File: config.mk
export PLATFORM = asap7
export DESIGN_NAME = debug_access_ctrl
export DESIGN_NICKNAME = d
export VERILOG_FILES = /design/src/rtl/debug_access_ctrl_pkg.sv /design/src/rtl/debug_access_ctrl.sv
export SDC_FILE = /design/constraint.sdc
export NUM_CORES = 1
export LEC_CHECK = 0
export BUFFER_PORTS_ARGS = -buffer_cell BUFx2_ASAP7_75t_R
export CAP_MARGIN = 5
export CELL_PAD_IN_SITES_DETAIL_PLACEMENT = 0
export CELL_PAD_IN_SITES_GLOBAL_PLACEMENT = 2
export CORE_MARGIN = 1.2
export CORE_UTILIZATION = 37
export CORNER = BC
export CTS_BUF_LIST = BUFx2_ASAP7_75t_R BUFx4_ASAP7_75t_R BUFx8_ASAP7_75t_R
export CTS_CLUSTER_SIZE = 8
export DETAILED_ROUTE_END_ITERATION = 16
export GPL_TIMING_DRIVEN = 0
export PLACE_DENSITY = 0.93
export SETUP_SLACK_MARGIN = 2.0
export SYNTH_ARGS = -nofsm -noshare
export SYNTH_HDL_FRONTEND = slang
export SYNTH_SLANG_ARGS = --single-unit
File: constraint.sdc
# times in ps, capacitances in fF
create_clock -name clk -period 441 [get_ports clk]
set_clock_uncertainty 15 [all_clocks]
set_input_delay 88.2 -clock clk [delete_from_list [all_inputs] [get_ports clk]]
set_output_delay 88.2 -clock clk [all_outputs]
set_load 0.5 [all_outputs]
File: src/rtl/debug_access_ctrl_pkg.sv
// Shared widths, debug-mode encodings and command opcodes for the debug access sequencer.
// Imported by debug_access_ctrl and by anything that builds or decodes its commands.
package debug_access_ctrl_pkg;

  localparam int unsigned DATA_WIDTH  = 32;
  localparam int unsigned IADDR_WIDTH = 10;
  localparam int unsigned RADDR_WIDTH = 5;
  localparam int unsigned DADDR_WIDTH = 10;
  localparam int unsigned DEBUG_WIDTH = 3;

  // Widest target address; only this many low command-address bits are ever used.
  localparam int unsigned ADDR_KEEP_WIDTH =
      (IADDR_WIDTH >= DADDR_WIDTH) ?
      ((IADDR_WIDTH >= RADDR_WIDTH) ? IADDR_WIDTH : RADDR_WIDTH) :
      ((DADDR_WIDTH >= RADDR_WIDTH) ? DADDR_WIDTH : RADDR_WIDTH);

  // Modes understood by cpu_state_mux.
  localparam logic [DEBUG_WIDTH-1:0] DEBUG_NONE  = 3'd0;
  localparam logic [DEBUG_WIDTH-1:0] DEBUG_ICRD  = 3'd1;
  localparam logic [DEBUG_WIDTH-1:0] DEBUG_ICWR  = 3'd2;
  localparam logic [DEBUG_WIDTH-1:0] DEBUG_REGRD = 3'd3;
  localparam logic [DEBUG_WIDTH-1:0] DEBUG_DCRD  = 3'd4;

  // Command opcodes; 5..7 are illegal.
  localparam logic [2:0] DBG_OP_ICRD   = 3'd0;
  localparam logic [2:0] DBG_OP_ICWR   = 3'd1;
  localparam logic [2:0] DBG_OP_REGRD  = 3'd2;
  localparam logic [2:0] DBG_OP_DCRD   = 3'd3;
  localparam logic [2:0] DBG_OP_RESUME = 3'd4;

  function automatic logic [DEBUG_WIDTH-1:0] op_to_mode(input logic [2:0] op);
    logic [DEBUG_WIDTH-1:0] mode;
    case (op)
      DBG_OP_ICRD:  mode = DEBUG_ICRD;
      DBG_OP_ICWR:  mode = DEBUG_ICWR;
      DBG_OP_REGRD: mode = DEBUG_REGRD;
      DBG_OP_DCRD:  mode = DEBUG_DCRD;
      default:      mode = DEBUG_NONE;
    endcase
    return mode;
  endfunction

  function automatic logic is_access_op(input logic [2:0] op);
    return (op == DBG_OP_ICRD) || (op == DBG_OP_ICWR) ||
           (op == DBG_OP_REGRD) || (op == DBG_OP_DCRD);
  endfunction

endpackage

File: src/rtl/debug_access_ctrl.sv
// Sequences one external debug access at a time into icache, regfile port 2 or dcache,
// halting the core first and returning captured read data over a valid/ready response.
module debug_access_ctrl
  import debug_access_ctrl_pkg::*;
#(
  parameter int unsigned HALT_TIMEOUT = 255
) (
  input  logic                   clk,
  input  logic                   rst_n,
  input  logic                   cmd_valid,
  output logic                   cmd_ready,
  input  logic [2:0]             cmd_op,
  input  logic [31:0]            cmd_addr,
  input  logic [DATA_WIDTH-1:0]  cmd_wdata,
  output logic                   rsp_valid,
  input  logic                   rsp_ready,
  output logic [DATA_WIDTH-1:0]  rsp_data,
  output logic                   rsp_err,
  output logic                   cpu_halt_req,
  input  logic                   cpu_halted,
  output logic [DEBUG_WIDTH-1:0] debug,
  output logic                   ext_icache_ceb,
  output logic                   ext_icache_web,
  output logic [IADDR_WIDTH-1:0] ext_icache_addr,
  output logic [DATA_WIDTH-1:0]  ext_icache_wdata,
  input  logic [DATA_WIDTH-1:0]  icache_rdata,
  output logic                   ext_reg_read2,
  output logic [RADDR_WIDTH-1:0] ext_reg_rs2,
  input  logic [DATA_WIDTH-1:0]  reg_rdata2,
  output logic                   ext_dcache_ceb,
  output logic                   ext_dcache_web,
  output logic [DATA_WIDTH-1:0]  ext_dcache_bweb,
  output logic [DADDR_WIDTH-1:0] ext_dcache_addr,
  input  logic [DATA_WIDTH-1:0]  dcache_rdata
);

  typedef enum logic [2:0] {
    StIdle,
    StHalt,
    StSetup,
    StAccess,
    StCapture,
    StResp
  } state_e;

  localparam logic [15:0] TimeoutCnt = 16'(HALT_TIMEOUT);

  state_e                     state_q, state_d;
  logic [2:0]                 op_q, op_d;
  logic [ADDR_KEEP_WIDTH-1:0] addr_q, addr_d;
  logic [DATA_WIDTH-1:0]      wdata_q, wdata_d;
  logic [15:0]                wait_cnt_q, wait_cnt_d;
  logic [15:0]                wait_cnt_inc;

  logic                   cmd_ready_q, cmd_ready_d;
  logic                   rsp_valid_q, rsp_valid_d;
  logic [DATA_WIDTH-1:0]  rsp_data_q, rsp_data_d;
  logic                   rsp_err_q, rsp_err_d;
  logic                   halt_req_q, halt_req_d;
  logic [DEBUG_WIDTH-1:0] debug_q, debug_d;
  logic                   ic_ceb_q, ic_ceb_d;
  logic                   ic_web_q, ic_web_d;
  logic [IADDR_WIDTH-1:0] ic_addr_q, ic_addr_d;
  logic [DATA_WIDTH-1:0]  ic_wdata_q, ic_wdata_d;
  logic                   read2_q, read2_d;
  logic [RADDR_WIDTH-1:0] rs2_q, rs2_d;
  logic                   dc_ceb_q, dc_ceb_d;
  logic [DADDR_WIDTH-1:0] dc_addr_q, dc_addr_d;

  // Upper command-address bits are deliberately ignored.
  logic unused_cmd_addr;
  assign unused_cmd_addr = ^cmd_addr[31:ADDR_KEEP_WIDTH];

  assign wait_cnt_inc = (wait_cnt_q == 16'hFFFF) ? wait_cnt_q : wait_cnt_q + 16'd1;

  always_comb begin
    state_d     = state_q;
    op_d        = op_q;
    addr_d      = addr_q;
    wdata_d     = wdata_q;
    wait_cnt_d  = wait_cnt_q;
    cmd_ready_d = cmd_ready_q;
    rsp_valid_d = rsp_valid_q;
    rsp_data_d  = rsp_data_q;
    rsp_err_d   = rsp_err_q;
    halt_req_d  = halt_req_q;
    debug_d     = debug_q;
    ic_ceb_d    = ic_ceb_q;
    ic_web_d    = ic_web_q;
    ic_addr_d   = ic_addr_q;
    ic_wdata_d  = ic_wdata_q;
    read2_d     = read2_q;
    rs2_d       = rs2_q;
    dc_ceb_d    = dc_ceb_q;
    dc_addr_d   = dc_addr_q;

    unique case (state_q)
      StIdle: begin
        if (cmd_valid) begin
          cmd_ready_d = 1'b0;
          op_d        = cmd_op;
          addr_d      = cmd_addr[ADDR_KEEP_WIDTH-1:0];
          wdata_d     = cmd_wdata;
          wait_cnt_d  = '0;
          rsp_data_d  = '0;
          rsp_err_d   = 1'b0;
          if (is_access_op(cmd_op)) begin
            halt_req_d = 1'b1;
            state_d    = StHalt;
          end else if (cmd_op == DBG_OP_RESUME) begin
            halt_req_d  = 1'b0;
            rsp_valid_d = 1'b1;
            state_d     = StResp;
          end else begin
            rsp_err_d   = 1'b1;
            rsp_valid_d = 1'b1;
            state_d     = StResp;
          end
        end
      end

      StHalt: begin
        if (cpu_halted) begin
          state_d = StSetup;
          debug_d = op_to_mode(op_q);
          case (op_q)
            DBG_OP_ICRD: ic_addr_d = addr_q[IADDR_WIDTH-1:0];
            DBG_OP_ICWR: begin
              ic_addr_d  = addr_q[IADDR_WIDTH-1:0];
              ic_wdata_d = wdata_q;
            end
            DBG_OP_REGRD: rs2_d     = addr_q[RADDR_WIDTH-1:0];
            default:      dc_addr_d = addr_q[DADDR_WIDTH-1:0];
          endcase
        end else begin
          wait_cnt_d = wait_cnt_inc;
          // Give up without touching any SRAM; halt request stays asserted.
          if (wait_cnt_inc >= TimeoutCnt) begin
            rsp_err_d   = 1'b1;
            rsp_data_d  = '0;
            rsp_valid_d = 1'b1;
            state_d     = StResp;
          end
        end
      end

      StSetup: begin
        state_d = StAccess;
        case (op_q)
          DBG_OP_ICRD: ic_ceb_d = 1'b0;
          DBG_OP_ICWR: begin
            ic_ceb_d = 1'b0;
            ic_web_d = 1'b0;
          end
          DBG_OP_REGRD: read2_d  = 1'b1;
          default:      dc_ceb_d = 1'b0;
        endcase
      end

      StAccess: begin
        state_d  = StCapture;
        ic_ceb_d = 1'b1;
        ic_web_d = 1'b1;
        read2_d  = 1'b0;
        dc_ceb_d = 1'b1;
      end

      StCapture: begin
        state_d     = StResp;
        debug_d     = DEBUG_NONE;
        rsp_valid_d = 1'b1;
        rsp_err_d   = 1'b0;
        case (op_q)
          DBG_OP_ICRD:  rsp_data_d = icache_rdata;
          DBG_OP_REGRD: rsp_data_d = reg_rdata2;
          DBG_OP_DCRD:  rsp_data_d = dcache_rdata;
          default:      rsp_data_d = '0;
        endcase
      end

      StResp: begin
        if (rsp_ready) begin
          rsp_valid_d = 1'b0;
          cmd_ready_d = 1'b1;
          state_d     = StIdle;
        end
      end

      default: state_d = StIdle;
    endcase
  end

  always_ff @(posedge clk or negedge rst_n) begin
    if (!rst_n) begin
      state_q     <= StIdle;
      op_q        <= '0;
      addr_q      <= '0;
      wdata_q     <= '0;
      wait_cnt_q  <= '0;
      cmd_ready_q <= 1'b1;
      rsp_valid_q <= 1'b0;
      rsp_data_q  <= '0;
      rsp_err_q   <= 1'b0;
      halt_req_q  <= 1'b0;
      debug_q     <= DEBUG_NONE;
      ic_ceb_q    <= 1'b1;
      ic_web_q    <= 1'b1;
      ic_addr_q   <= '0;
      ic_wdata_q  <= '0;
      read2_q     <= 1'b0;
      rs2_q       <= '0;
      dc_ceb_q    <= 1'b1;
      dc_addr_q   <= '0;
    end else begin
      state_q     <= state_d;
      op_q        <= op_d;
      addr_q      <= addr_d;
      wdata_q     <= wdata_d;
      wait_cnt_q  <= wait_cnt_d;
      cmd_ready_q <= cmd_ready_d;
      rsp_valid_q <= rsp_valid_d;
      rsp_data_q  <= rsp_data_d;
      rsp_err_q   <= rsp_err_d;
      halt_req_q  <= halt_req_d;
      debug_q     <= debug_d;
      ic_ceb_q    <= ic_ceb_d;
      ic_web_q    <= ic_web_d;
      ic_addr_q   <= ic_addr_d;
      ic_wdata_q  <= ic_wdata_d;
      read2_q     <= read2_d;
      rs2_q       <= rs2_d;
      dc_ceb_q    <= dc_ceb_d;
      dc_addr_q   <= dc_addr_d;
    end
  end

  assign cmd_ready        = cmd_ready_q;
  assign rsp_valid        = rsp_valid_q;
  assign rsp_data         = rsp_data_q;
  assign rsp_err          = rsp_err_q;
  assign cpu_halt_req     = halt_req_q;
  assign debug            = debug_q;
  assign ext_icache_ceb   = ic_ceb_q;
  assign ext_icache_web   = ic_web_q;
  assign ext_icache_addr  = ic_addr_q;
  assign ext_icache_wdata = ic_wdata_q;
  assign ext_reg_read2    = read2_q;
  assign ext_reg_rs2      = rs2_q;
  assign ext_dcache_ceb   = dc_ceb_q;
  assign ext_dcache_addr  = dc_addr_q;
  // The debug path never writes the dcache.
  assign ext_dcache_web   = 1'b1;
  assign ext_dcache_bweb  = '1;

endmodule

==> key figures, run 1 <==
Outcome
  • Status: finished clean

Final layout
  • ANT cells: 0
  • Nets: 1482
  • Post-layout util: 0.496
  • Share of post-route cells with drive strength above 1: 0.356
  • Area Growth Syn to Fin: 30.7%

STA
  • Min Tclk post-route: 312 ps
  • Setup TNS: 0 ps
  • RSZ-0062 raised after global routing: false
  • Worst-Margin Slew: 159 ps
  • Hold WS: 21.1 ps
  • Hold Violations, Final: 0
  • F_max: 3200 MHz
  • Max Slew Vio Count: 0
  • Rel. slew slack: 0.502
  • Final setup vio count: 0
  • Period Utilization, post-route: 0.708

Detailed routing
  • WL M2: 1.21 mm
  • M3 routed WL: 1.43 mm
  • Drt drc: 0
  • Vias per inst: 6.58
  • Via Count: 9598
  • DRT antenna net count: 0
  • DRC violation total after the first TritonRoute iteration: 176
  • DRT Pass-1 Iters: 4
  • Wire length per cell: 2.13 um
  • Post-Route WL: 3.10 mm
  • Routed wl M4: 286 um

Worst setup path
  • WP data arrival: 342 ps
  • Setup crit start kind: register
  • CP Depth: 9
  • Cells along the critical path: OR4x1, OR3x1, BUFx6f, OR2x2, AOI21x1, AND5x2, OR2x6, BUFx6f, AO32x1
  • Reg2Reg Depth: 9
  • Origin of the critical flop-to-flop path: wait_cnt_q[5]
  • Reg-to-reg setup timing slack: 129 ps
  • CP Class: register to register
  • Cell mode on critical path: BUFx6f
  • Largest delay share family, worst path: simple AND/OR/NAND/NOR gates
  • Worst setup EP type: register
  • Max stage delay on crit path: 60 ps
  • Critical-path top delay cell: DFFASRHQNx1
  • Reg2reg end: rsp_data[10]
  • Crit path required time: 471 ps
  • Worst Path Max Fanout: 10
  • Bufs and invs on worst path: 2

Clock network
  • CTS Hold Bufs: 0
  • PostCTS Resize Cnt: 0
  • CTS tree: built
  • Clock transition at the registers of the reported paths: 17 ps
  • Largest buffer count on any clock path: 2
  • Total CTS buffers: 17
  • Insertion delay to the later sink of the worst-skew pair: 61 ps
  • H-tree Lvls: 4
  • Postcts setup bufs: 0
  • Clock Tree Root: BUFx4
  • Clock Sinks: 164

Hold path
  • Hold endpoint: rsp_valid
  • Min-Delay Path Class: primary input to register
  • WHS Path Cells: 2
  • Hold Startpoint: rsp_ready

Synth
  • Largest family of logic cells by synthesized area: compound AO/OA/AOI/OAI gates
  • Cell area after synthesis: 123 um^2
  • Commonest register cell after synthesis: DFFASRHQNx1
  • Synthesized area per cell: 0.144 um^2
  • Seq cells post-synth: 164
  • Ys async rst share: 1.00
  • YS warnings: 1
  • Simple-Gate Fraction of Synth Area: 0.155
  • Post-synthesis cell type count: 31
  • XOR/XNOR Fraction of Synth Area: 0.00131
  • Seq/Total Area, Yosys: 0.506
  • Post-Syn Instances: 852
  • Area share of fa/ha/maj cells after synthesis: 0
  • Post-synthesis compound-gate area fraction: 0.237

Floorplanning
  • Effective utilization at floorplan: 0.380
  • Row cnt: 66
  • # IOs: 301
  • Die area: 425 um^2
  • Die H: 20.6 um
  • Core Area: 323 um^2
  • Die width: 20.6 um

Global routing
  • Global-route wire length before repair: 4.83 mm
  • Largest net degree at the start of global routing: 76
  • Gr usage total: 0.0886
  • GRT overflow: 0
  • Vias in the first global route: 8893

Power and ir drop
  • VDD IR-drop max: 0.00413 V
  • Tot Pwr: 0.00276 W
  • Pwr Density: 17200 nW/um^2
  • Pleak: 77.2 nW

Job
  • Max-Cap Viols: 0

Place
  • Placer Congestion: 0.548
  • Count of buffers from port buffering: 245
  • Detailed placement HPWL: 2.38 mm
## sequential cells by signal, indices dropped and copies added, names as in the netlist, 5 cells and up
signal and count:
ext_icache_addr 10, ext_reg_rs2 5, addr_q 10, rsp_data 32, ext_icache_wdata 32, ext_dcache_addr 10
wdata_q 32, wait_cnt_q 16
## kinds of logic after synthesis
group | count (synthesis)
AO/OA/AOI/OAI | 268
XOR/XNOR | 1
buffers and inverters | 208
flip-flops | 164
other | 1
AND/OR/NAND/NOR | 210
## through the flow
| stage | area (um^2) | cells | worst slack, ps |
|---|---|---|---|
| after CTS | 160 | 1459 | 131 |
| after detailed placement | 154 | 1427 | 136 |
| after global placement | 153 | 1425 | 42.2 |
| final | 160 | 1459 | 129 |
| after global routing | 160 | 1459 | 120 |
| after floorplan | 131 | 1048 | 153 |
## how the worst max path moves through the flow
stage | startpoint | endpoint | slack, ps
6_report | wait_cnt_q[5] | rsp_data[10] | 129
5_1_grt | wait_cnt_q[5] | rsp_data[30] | 120
4_1_cts | wait_cnt_q[5] | rsp_data[30] | 131
3_5_place_dp | wait_cnt_q[1] | rsp_data[15] | 136
3_3_place_gp | rst_n | cmd_ready | 42
2_1_floorplan | wait_cnt_q[1] | rsp_data[10] | 153
## power by group
group | switching, W | total [W] | internal (W)
Sequential | 0.000163 | 0.00102 | 0.000858
Combinational | 0.000626 | 0.00127 | 0.000645
Clock | 0.000260 | 0.000464 | 0.000204
Total | 0.00105 | 0.00276 | 0.00171
## cells in the final DEF (no fill, tap or decap), types with 3 or more instances in the layout
| cell | n |
|---|---|
| INVx5 | 3 |
| AOI21x1 | 41 |
| NOR2x1 | 55 |
| AO21x1 | 91 |
| TIEHIx1 | 197 |
| AND2x2 | 38 |
| OA211x2 | 6 |
| OR2x2 | 8 |
| BUFx2 | 332 |
| INVx1 | 114 |
| NAND2x1 | 29 |
| DFFASRHQNx1 | 164 |
| OR4x1 | 8 |
| OA21x2 | 40 |
| CKINVDCx8 | 3 |
| BUFx6f | 6 |
| AO22x1 | 35 |
| CKINVDCx6p67 | 4 |
| BUFx8 | 16 |
| AO32x1 | 32 |
| OAI21x1 | 16 |
| AND3x1 | 47 |
| CKINVDCx5p33 | 3 |
| OR3x1 | 16 |
## layer usage
metal | global-route usage | part of all wire | up-vias
M7 | 0 | 0 | -
M6 | 0 | 0 | 0
M5 | 0.0334 | 0.057 | 0
M4 | 0.0273 | 0.092 | 176
M3 | 0.167 | 0.46 | 607
M2 | 0.209 | 0.39 | 5251
M1 | - | - | 3564
## synth_stat cells (all sizes together) (3+ instances only)
library cell  count  area share
DFFASRHQN       164        0.51
INV             114       0.041
BUF              94       0.059
AO21             91       0.065
NOR2             55       0.039
AND3             47       0.033
AOI21            41       0.039
OA21             40       0.033
AND2             38       0.027
AO22             35       0.037
AO32             32       0.030
NAND2            29       0.021
OAI21            16       0.015
OR3              16       0.011
OR2               9      0.0071
OR4               8      0.0067
OA211             6      0.0057
AND5              3      0.0043
## layout make-up
| cell class | instances | area, um^2 |
|---|---|---|
| fill | 1753 | 163 |
| sequential | 164 | 62.2 |
| multi-input combinational | 479 | 48.3 |
| timing repair buffer | 247 | 18.5 |
| tie | 197 | 8.62 |
| buffer | 94 | 7.29 |
| inverter | 114 | 4.99 |
| tap | 132 | 3.85 |
| clock inverter | 15 | 3.79 |
| clock buffer | 17 | 2.90 |
Power figures use the tool's default switching activity.
==> run 2: changes to the inputs <==
Settings changed: CORE_UTILIZATION 37 to 31, PLACE_DENSITY 0.93 to 0.84.
Clock period 441 ps to 260 ps, I/O delays scaled along.
==> run 2 against run 1 <==
  * The run now ends with negative setup slack unresolved
  * Sequential share of layout area shrank 1.6 points
  * Combinational power grew 76%
  * Largest cell class unchanged
  * Utilization shrank 6.8 points
  * Non-clock buffer count grew 107
  * Via count grew 2.6%
  * Sequential power grew 69%
  * Clock power grew 58%
==> key figures, run 2 (synthesis results as in run 1) <==
Floorplanning
  • Row cnt: 73 (+11%)
  • Die H: 22.3 um (+8.2%)
  • Die area: 497 um^2 (+17%)
  • Effective utilization at floorplan: 0.314 (-0.0654)
  • Core Area: 391 um^2 (+21%)
  • Die width: 22.3 um (+8.2%)
  • # IOs: 301 (unchanged)

Worst setup path
  • CP Depth: 9 (unchanged)
  • CP Class: register to register
  • Worst setup EP type: register
  • WP data arrival: 324 ps (-18 ps)
  • Worst Path Max Fanout: 10 (unchanged)
  • Setup crit start kind: register
  • Reg-to-reg setup timing slack: -25 ps (-154 ps)
  • Origin of the critical flop-to-flop path: wait_cnt_q[6]
  • Reg2reg end: rsp_data[3]
  • Critical-path top delay cell: DFFASRHQNx1
  • Reg2Reg Depth: 9 (unchanged)
  • Cells along the critical path: OR4x2, OR3x1, BUFx6f, OA21x2, OA221x2, AND5x2, OR2x6, BUFx6f, AO32x1
  • Max stage delay on crit path: 46 ps (-14 ps)
  • Crit path capture: rsp_data[3]
  • Crit. Startpoint: wait_cnt_q[6]
  • Cell mode on critical path: BUFx6f
  • Crit path required time: 299 ps (-172 ps)
  • Bufs and invs on worst path: 2 (unchanged)
  • Largest delay share family, worst path: simple AND/OR/NAND/NOR gates

Final layout
  • Filler instances: 2054 (+17%)
  • Nets: 1589 (+7.2%)
  • Most frequent cells in the layout: BUFx2, TIEHIx1, DFFASRHQNx1
  • Share of post-route cells with drive strength above 1: 0.408 (+0.0515)
  • Area Growth Syn to Fin: 36.4%
  • Sequential cell area: 62.2 um^2 (unchanged)
  • ANT cells: 0 (unchanged)
  • Commonest non-fill, non-tap cell in the layout: BUFx2
  • Post-layout util: 0.429 (-0.0675)
  • Multi-input logic area: 48.7 um^2 (+0.78%)

STA
  • PnR worst setup slack: -25.4 ps (-154 ps)
  • Min Tclk post-route: 285 ps (-26.6 ps)
  • Setup TNS: -733 ps (-733 ps)
  • Max Slew Vio Count: 0 (unchanged)
  • Final setup vio count: 34 (+34)
  • Rel. slew slack: 0.589 (+0.0871)
  • F_max: 3500 MHz (+9.3%)
  • Period Utilization, post-route: 1.10 (+0.390)
  • Hold Violations, Final: 0 (unchanged)
  • Worst-Margin Slew: 131 ps (-27.9 ps)
  • RSZ-0062 raised after global routing: true
  • Hold WS: 4.90 ps (-16.3 ps)

Place
  • Detailed placement HPWL: 2.47 mm (+4.0%)
  • Count of buffers from port buffering: 245 (unchanged)
  • Placer Congestion: 0.542 (-1.2%)
  • Pre-CTS setup slack: -47.3 ps (-184 ps)

Clock network
  • Insertion delay to the later sink of the worst-skew pair: 61 ps (about the same)
  • Largest buffer count on any clock path: 2 (unchanged)
  • Clock Sinks: 164 (unchanged)
  • CTS tree: built
  • Total CTS buffers: 17 (unchanged)
  • H-tree Lvls: 4 (unchanged)
  • Clock Tree Root: BUFx4
  • Clock transition at the registers of the reported paths: 17 ps (about the same)

Power and ir drop
  • Pwr Density: 28000 nW/um^2 (+63%)
  • Tot Pwr: 0.00469 W (+70%)
  • Pleak: 83.7 nW (+8.4%)
  • VDD IR-drop max: 0.00648 V (+57%)

Detailed routing
  • Wire length per cell: 2.07 um (-2.6%)
  • Via Count: 9843 (+2.6%)
  • Drt drc: 0 (unchanged)
  • Post-Route WL: 3.27 mm (+5.5%)
  • Vias per inst: 6.23 (-5.3%)
  • DRT antenna net count: 0 (unchanged)
  • DRC violation total after the first TritonRoute iteration: 133 (-24%)
  • DRT Pass-1 Iters: 4 (unchanged)

Outcome
  • Failing checks: negative setup slack
  • Status: finished, violations left

Global routing
  • Gr usage total: 0.0792 (-0.00943)
  • Vias in the first global route: 9385 (+5.5%)
  • GRT overflow: 0 (unchanged)
  • Global-route wire length before repair: 5.06 mm (+4.8%)
  • Largest net degree at the start of global routing: 68 (-11%)

Job
  • Max-Cap Viols: 0 (unchanged)

Hold path
  • Min-Delay Path Class: primary input to register
==> run 2: cell count changes in the layout (fill, tap and decap cells not counted), moves of 2 or more <==
cell / change
CKINVDCx8: -3
CKINVDCx6p67: -2
INVx4: +2
BUFx3: +16
INVx2: +3
CKINVDCx5p33: -3
BUFx2: +90
==> run 2: worst reg2reg max path, delay by kind of cell, from the launching register on <==
family	cells	stage delay (ps)
AND/OR/NAND/NOR	4	113
AO/OA/AOI/OAI	3	71
flip-flops	1	46
buffers and inverters	2	33
==> run 2: layout make-up <==
cell class	instances	share of cell area
clock inverters	13	0.00967
tie cells	197	0.0515
flip-flops and latches	164	0.371
repair buffers	355	0.160
clock buffers	19	0.0188
inverters	114	0.0298
well taps	146	0.0254
plain buffers	93	0.0431
multi-input cells	479	0.291
==> run 2: worst min path at each step <==
| stage | from | cells after the start | to |
|---|---|---|---|
| finish | rsp_ready | 3 | cmd_ready |
| global route | dcache_rdata[30] | 3 | rsp_data[30] |
| CTS | rsp_ready | 3 | cmd_ready |
| detailed placement | ext_dcache_ceb | 1 | ext_dcache_ceb |
| global placement | ext_dcache_ceb | 1 | ext_dcache_ceb |
| floorplan | rst_n | 0 | cmd_ready |
==> run 2: power breakdown <==
part           internal [W]  switching [W]  total, W
logic               0.00114        0.00109   0.00224
clock network      0.000344       0.000387  0.000731
registers           0.00146       0.000264   0.00172
total               0.00294        0.00174   0.00469
==> run 2: per-layer routing <==
layer	wire length, um	vias to the layer above	global-route usage
M1	-	3777	-
M2	1330	5356	0.183
M3	1520	537	0.151
M4	256	173	0.0233
M5	169	0	0.0311
M6	0	0	0
M7	0	-	0
==> run 2: timing repair <==
item / 4_1_cts / 5_1_grt
hold buffers: 92 / 0
cloned: 1 / 0
setup buffers: 14 / 1
pin swaps: 9 / 5
resized for setup: 8 / 3
hold endpoints to repair: 77 / 0
endpoints found under the setup margin: 70 / 65
==> run 2: through the flow <==
stage | cell area, um^2 | instances
floorplan | 131 | 1048
global placement | 154 | 1439
detailed placement | 154 | 1441
CTS | 167 | 1580
global route | 167 | 1580
finish | 167 | 1580
==> run 3: changes to the inputs <==
Settings changed: CORE_UTILIZATION 31 to 30, PLACE_DENSITY 0.84 to 0.81.
==> run 3 against run 2 <==
  * Utilization shrank 0.89 points
  * Non-clock buffer count increased by 7
  * Die area rose by 3.0%
  * The run still ends with negative setup slack unresolved
  * Critical path depth stayed put
  * Critical endpoint is now rsp_data[9]
==> key figures, run 3 (synthesis results as in run 1) <==
Detailed routing
  • Drt drc: 0 (unchanged)
  • WL M2: 1.38 mm (+3.5%)
  • Via Count: 10000 (+2.0%)
  • Post-Route WL: 3.40 mm (+3.8%)
  • M3 routed WL: 1.59 mm (+5.1%)
  • Vias per inst: 6.32 (+1.4%)
  • Routed wl M4: 270 um (+5.5%)
  • DRT antenna net count: 0 (unchanged)
  • Wire length per cell: 2.14 um (+3.2%)
  • DRT Pass-1 Iters: 4 (unchanged)
  • DRC violation total after the first TritonRoute iteration: 180 (+35%)

Clock network
  • Insertion delay to the later sink of the worst-skew pair: 62 ps (about the same)
  • H-tree Lvls: 4 (unchanged)
  • Clock transition at the registers of the reported paths: 16 ps (about the same)
  • Largest buffer count on any clock path: 2 (unchanged)
  • Total CTS buffers: 17 (unchanged)
  • CTS tree: built
  • Clock Sinks: 164 (unchanged)
  • Clock Tree Root: BUFx4

Hold path
  • Min-Delay Path Class: primary input to register
  • WHS Path Cells: 3 (unchanged)

Place
  • Placer Congestion: 0.546 (+0.70%)
  • Detailed placement HPWL: 2.51 mm (+1.5%)
  • Count of buffers from port buffering: 245 (unchanged)
  • Post-Place Cell Area: 154 um^2 (about the same)
  • # placed instances: 1443 (+0.14%)

Final layout
  • Sequential cell area: 62.2 um^2 (unchanged)
  • Multi-input logic area: 48.7 um^2 (+0.15%)
  • Post-route insts no fill: 1589 (+0.57%)
  • ANT cells: 0 (unchanged)
  • Nets: 1596 (+0.44%)
  • Design area: 169 um^2 (+0.89%)
  • Area Growth Syn to Fin: 37.6%
  • Most frequent cells in the layout: BUFx2, TIEHIx1, DFFASRHQNx1
  • Commonest non-fill, non-tap cell in the layout: BUFx2
  • Post-layout util: 0.420 (-0.00890)
  • Filler instances: 2093 (+1.9%)
  • Share of post-route cells with drive strength above 1: 0.412 (+0.00357)

STA
  • Rel. slew slack: 0.569 (-0.0206)
  • Worst-Margin Slew: 138 ps (+6.60 ps)
  • Hold Violations, Final: 0 (unchanged)
  • Setup TNS: -879 ps (-146 ps)
  • PnR worst setup slack: -30.1 ps (-4.69 ps)
  • F_max: 3450 MHz (-1.6%)
  • Period Utilization, post-route: 1.12 (+0.0180)
  • Final setup vio count: 34 (unchanged)
  • Max Slew Vio Count: 0 (unchanged)
  • Min Tclk post-route: 290 ps (+4.69 ps)
  • RSZ-0062 raised after global routing: true

Worst setup path
  • Reg2Reg Depth: 9 (unchanged)
  • Bufs and invs on worst path: 2 (unchanged)
  • Crit path required time: 299 ps (about the same)
  • Setup crit start kind: register
  • CP Class: register to register
  • Max stage delay on crit path: 49 ps (+4 ps)
  • Critical-path top delay cell: DFFASRHQNx1
  • WP data arrival: 329 ps (+5 ps)
  • Worst setup EP type: register
  • Largest delay share family, worst path: simple AND/OR/NAND/NOR gates
  • CP Depth: 9 (unchanged)
  • Cells along the critical path: OR4x2, OR3x1, BUFx6f, OA21x2, OA221x2, AND5x2, OR2x6, BUFx12f, AO32x1
  • Worst Path Max Fanout: 10 (unchanged)

Floorplanning
  • Core Area: 402 um^2 (+3.0%)
  • Die area: 512 um^2 (+3.0%)
  • Row cnt: 74 (+1.4%)
  • Effective utilization at floorplan: 0.305 (-0.00924)
  • # IOs: 301 (unchanged)
  • Die width: 22.6 um (+1.5%)
  • Die H: 22.6 um (+1.5%)

Outcome
  • Failing checks: negative setup slack
  • Status: finished, violations left

Global routing
  • M3 global-route usage: 0.156 (+0.00435)
  • GRT overflow: 0 (unchanged)
  • GRT busiest layer: M2
  • Vias in the first global route: 9558 (+1.8%)
  • Global-route wire length before repair: 5.14 mm (+1.6%)
  • Global routing usage on M4: 0.0235 (+0.000202)
  • M2 Track Usage GR: 0.184 (+0.00121)
  • Largest net degree at the start of global routing: 67 (-1.5%)
  • Gr usage total: 0.0794 (+0.000218)

Power and ir drop
  • Comb power frac: 0.477 (about the same)
  • Switching Power: 0.00176 W (+0.94%)
  • Pwr Density: 28300 nW/um^2 (+0.95%)
  • VDD IR-drop max: 0.00566 V (-13%)
  • Seq pwr share: 0.360 (-0.007)
  • Sw Ratio: 0.369 (-0.00332)
  • Clk network pwr share: 0.163 (+0.007)
  • Pleak: 84.9 nW (+1.5%)
  • P_int: 0.00301 W (+2.4%)

Job
  • Max-Cap Viols: 0 (unchanged)
run 3: power groups by stage:
stage | Clock [W] | Sequential [W] | Combinational [W]
after detailed placement | 0 | 0.00176 | 0.00218
after floorplan | 0 | 0.00172 | 0.00162
final | 0.000779 | 0.00172 | 0.00228
after global placement | 0 | 0.00177 | 0.00217
after global routing | 0.000825 | 0.00174 | 0.00241
after CTS | 0.000796 | 0.00172 | 0.00227
run 3: per-stage QoR:
step	hold slack [ps]	worst slack [ps]	total power, W
3_5_place_dp	23.9	-49.4	0.00394
3_3_place_gp	23.7	-107	0.00394
2_1_floorplan	11.2	-27.0	0.00334
5_1_grt	0.0765	-33.1	0.00498
4_1_cts	0.338	-27.1	0.00479
6_report	5.26	-30.1	0.00478
run 3: cell type report:
cell class,count,area share
Clock buffer,21,0.0213
Inverter,114,0.0295
Tie cell,197,0.0510
Timing Repair Buffer,362,0.162
Multi-Input combinational cell,479,0.289
Tap cell,148,0.0255
Clock inverter,11,0.0102
Buffer,93,0.0442
Sequential cell,164,0.368
run 3: metal layers:
layer | share of wire | up-vias
M1 | - | 3791
M2 | 0.41 | 5539
M3 | 0.47 | 540
M4 | 0.080 | 170
M5 | 0.045 | 0
M6 | 0 | 0
M7 | 0 | -
run 3: what timing repair did:
| item | CTS | global route |
|---|---|---|
| gates resized for setup | 7 | 6 |
| hold buffers | 92 | 4 |
| endpoints found under the hold margin | 84 | 4 |
| endpoints found under the setup margin | 70 | 65 |
| pin swaps | 7 | 5 |
| setup buffers | 16 | 1 |
| cloned | 0 | 2 |
run 3: path summary, 6_finish.rpt:
check,to,start,slack (ps)
min in group asynchronous,ext_dcache_addr[9],rst_n,11
max,rsp_data[9],wait_cnt_q[5],-30
max in group asynchronous,cmd_ready,rst_n,111
min reg2reg,ext_icache_ceb,ext_icache_ceb,24
min,rsp_data[21],dcache_rdata[21],5
max reg2reg,rsp_data[9],wait_cnt_q[5],-30
run 3: worst register-to-register path, stage delays in order (launching register included):
cell	delay, ps
DFFASRHQNx1	49
OR4x2	38
OR3x1	26
BUFx6f	16
OA21x2	18
OA221x2	28
AND5x2	25
OR2x6	24
BUFx12f	19
AO32x1	24
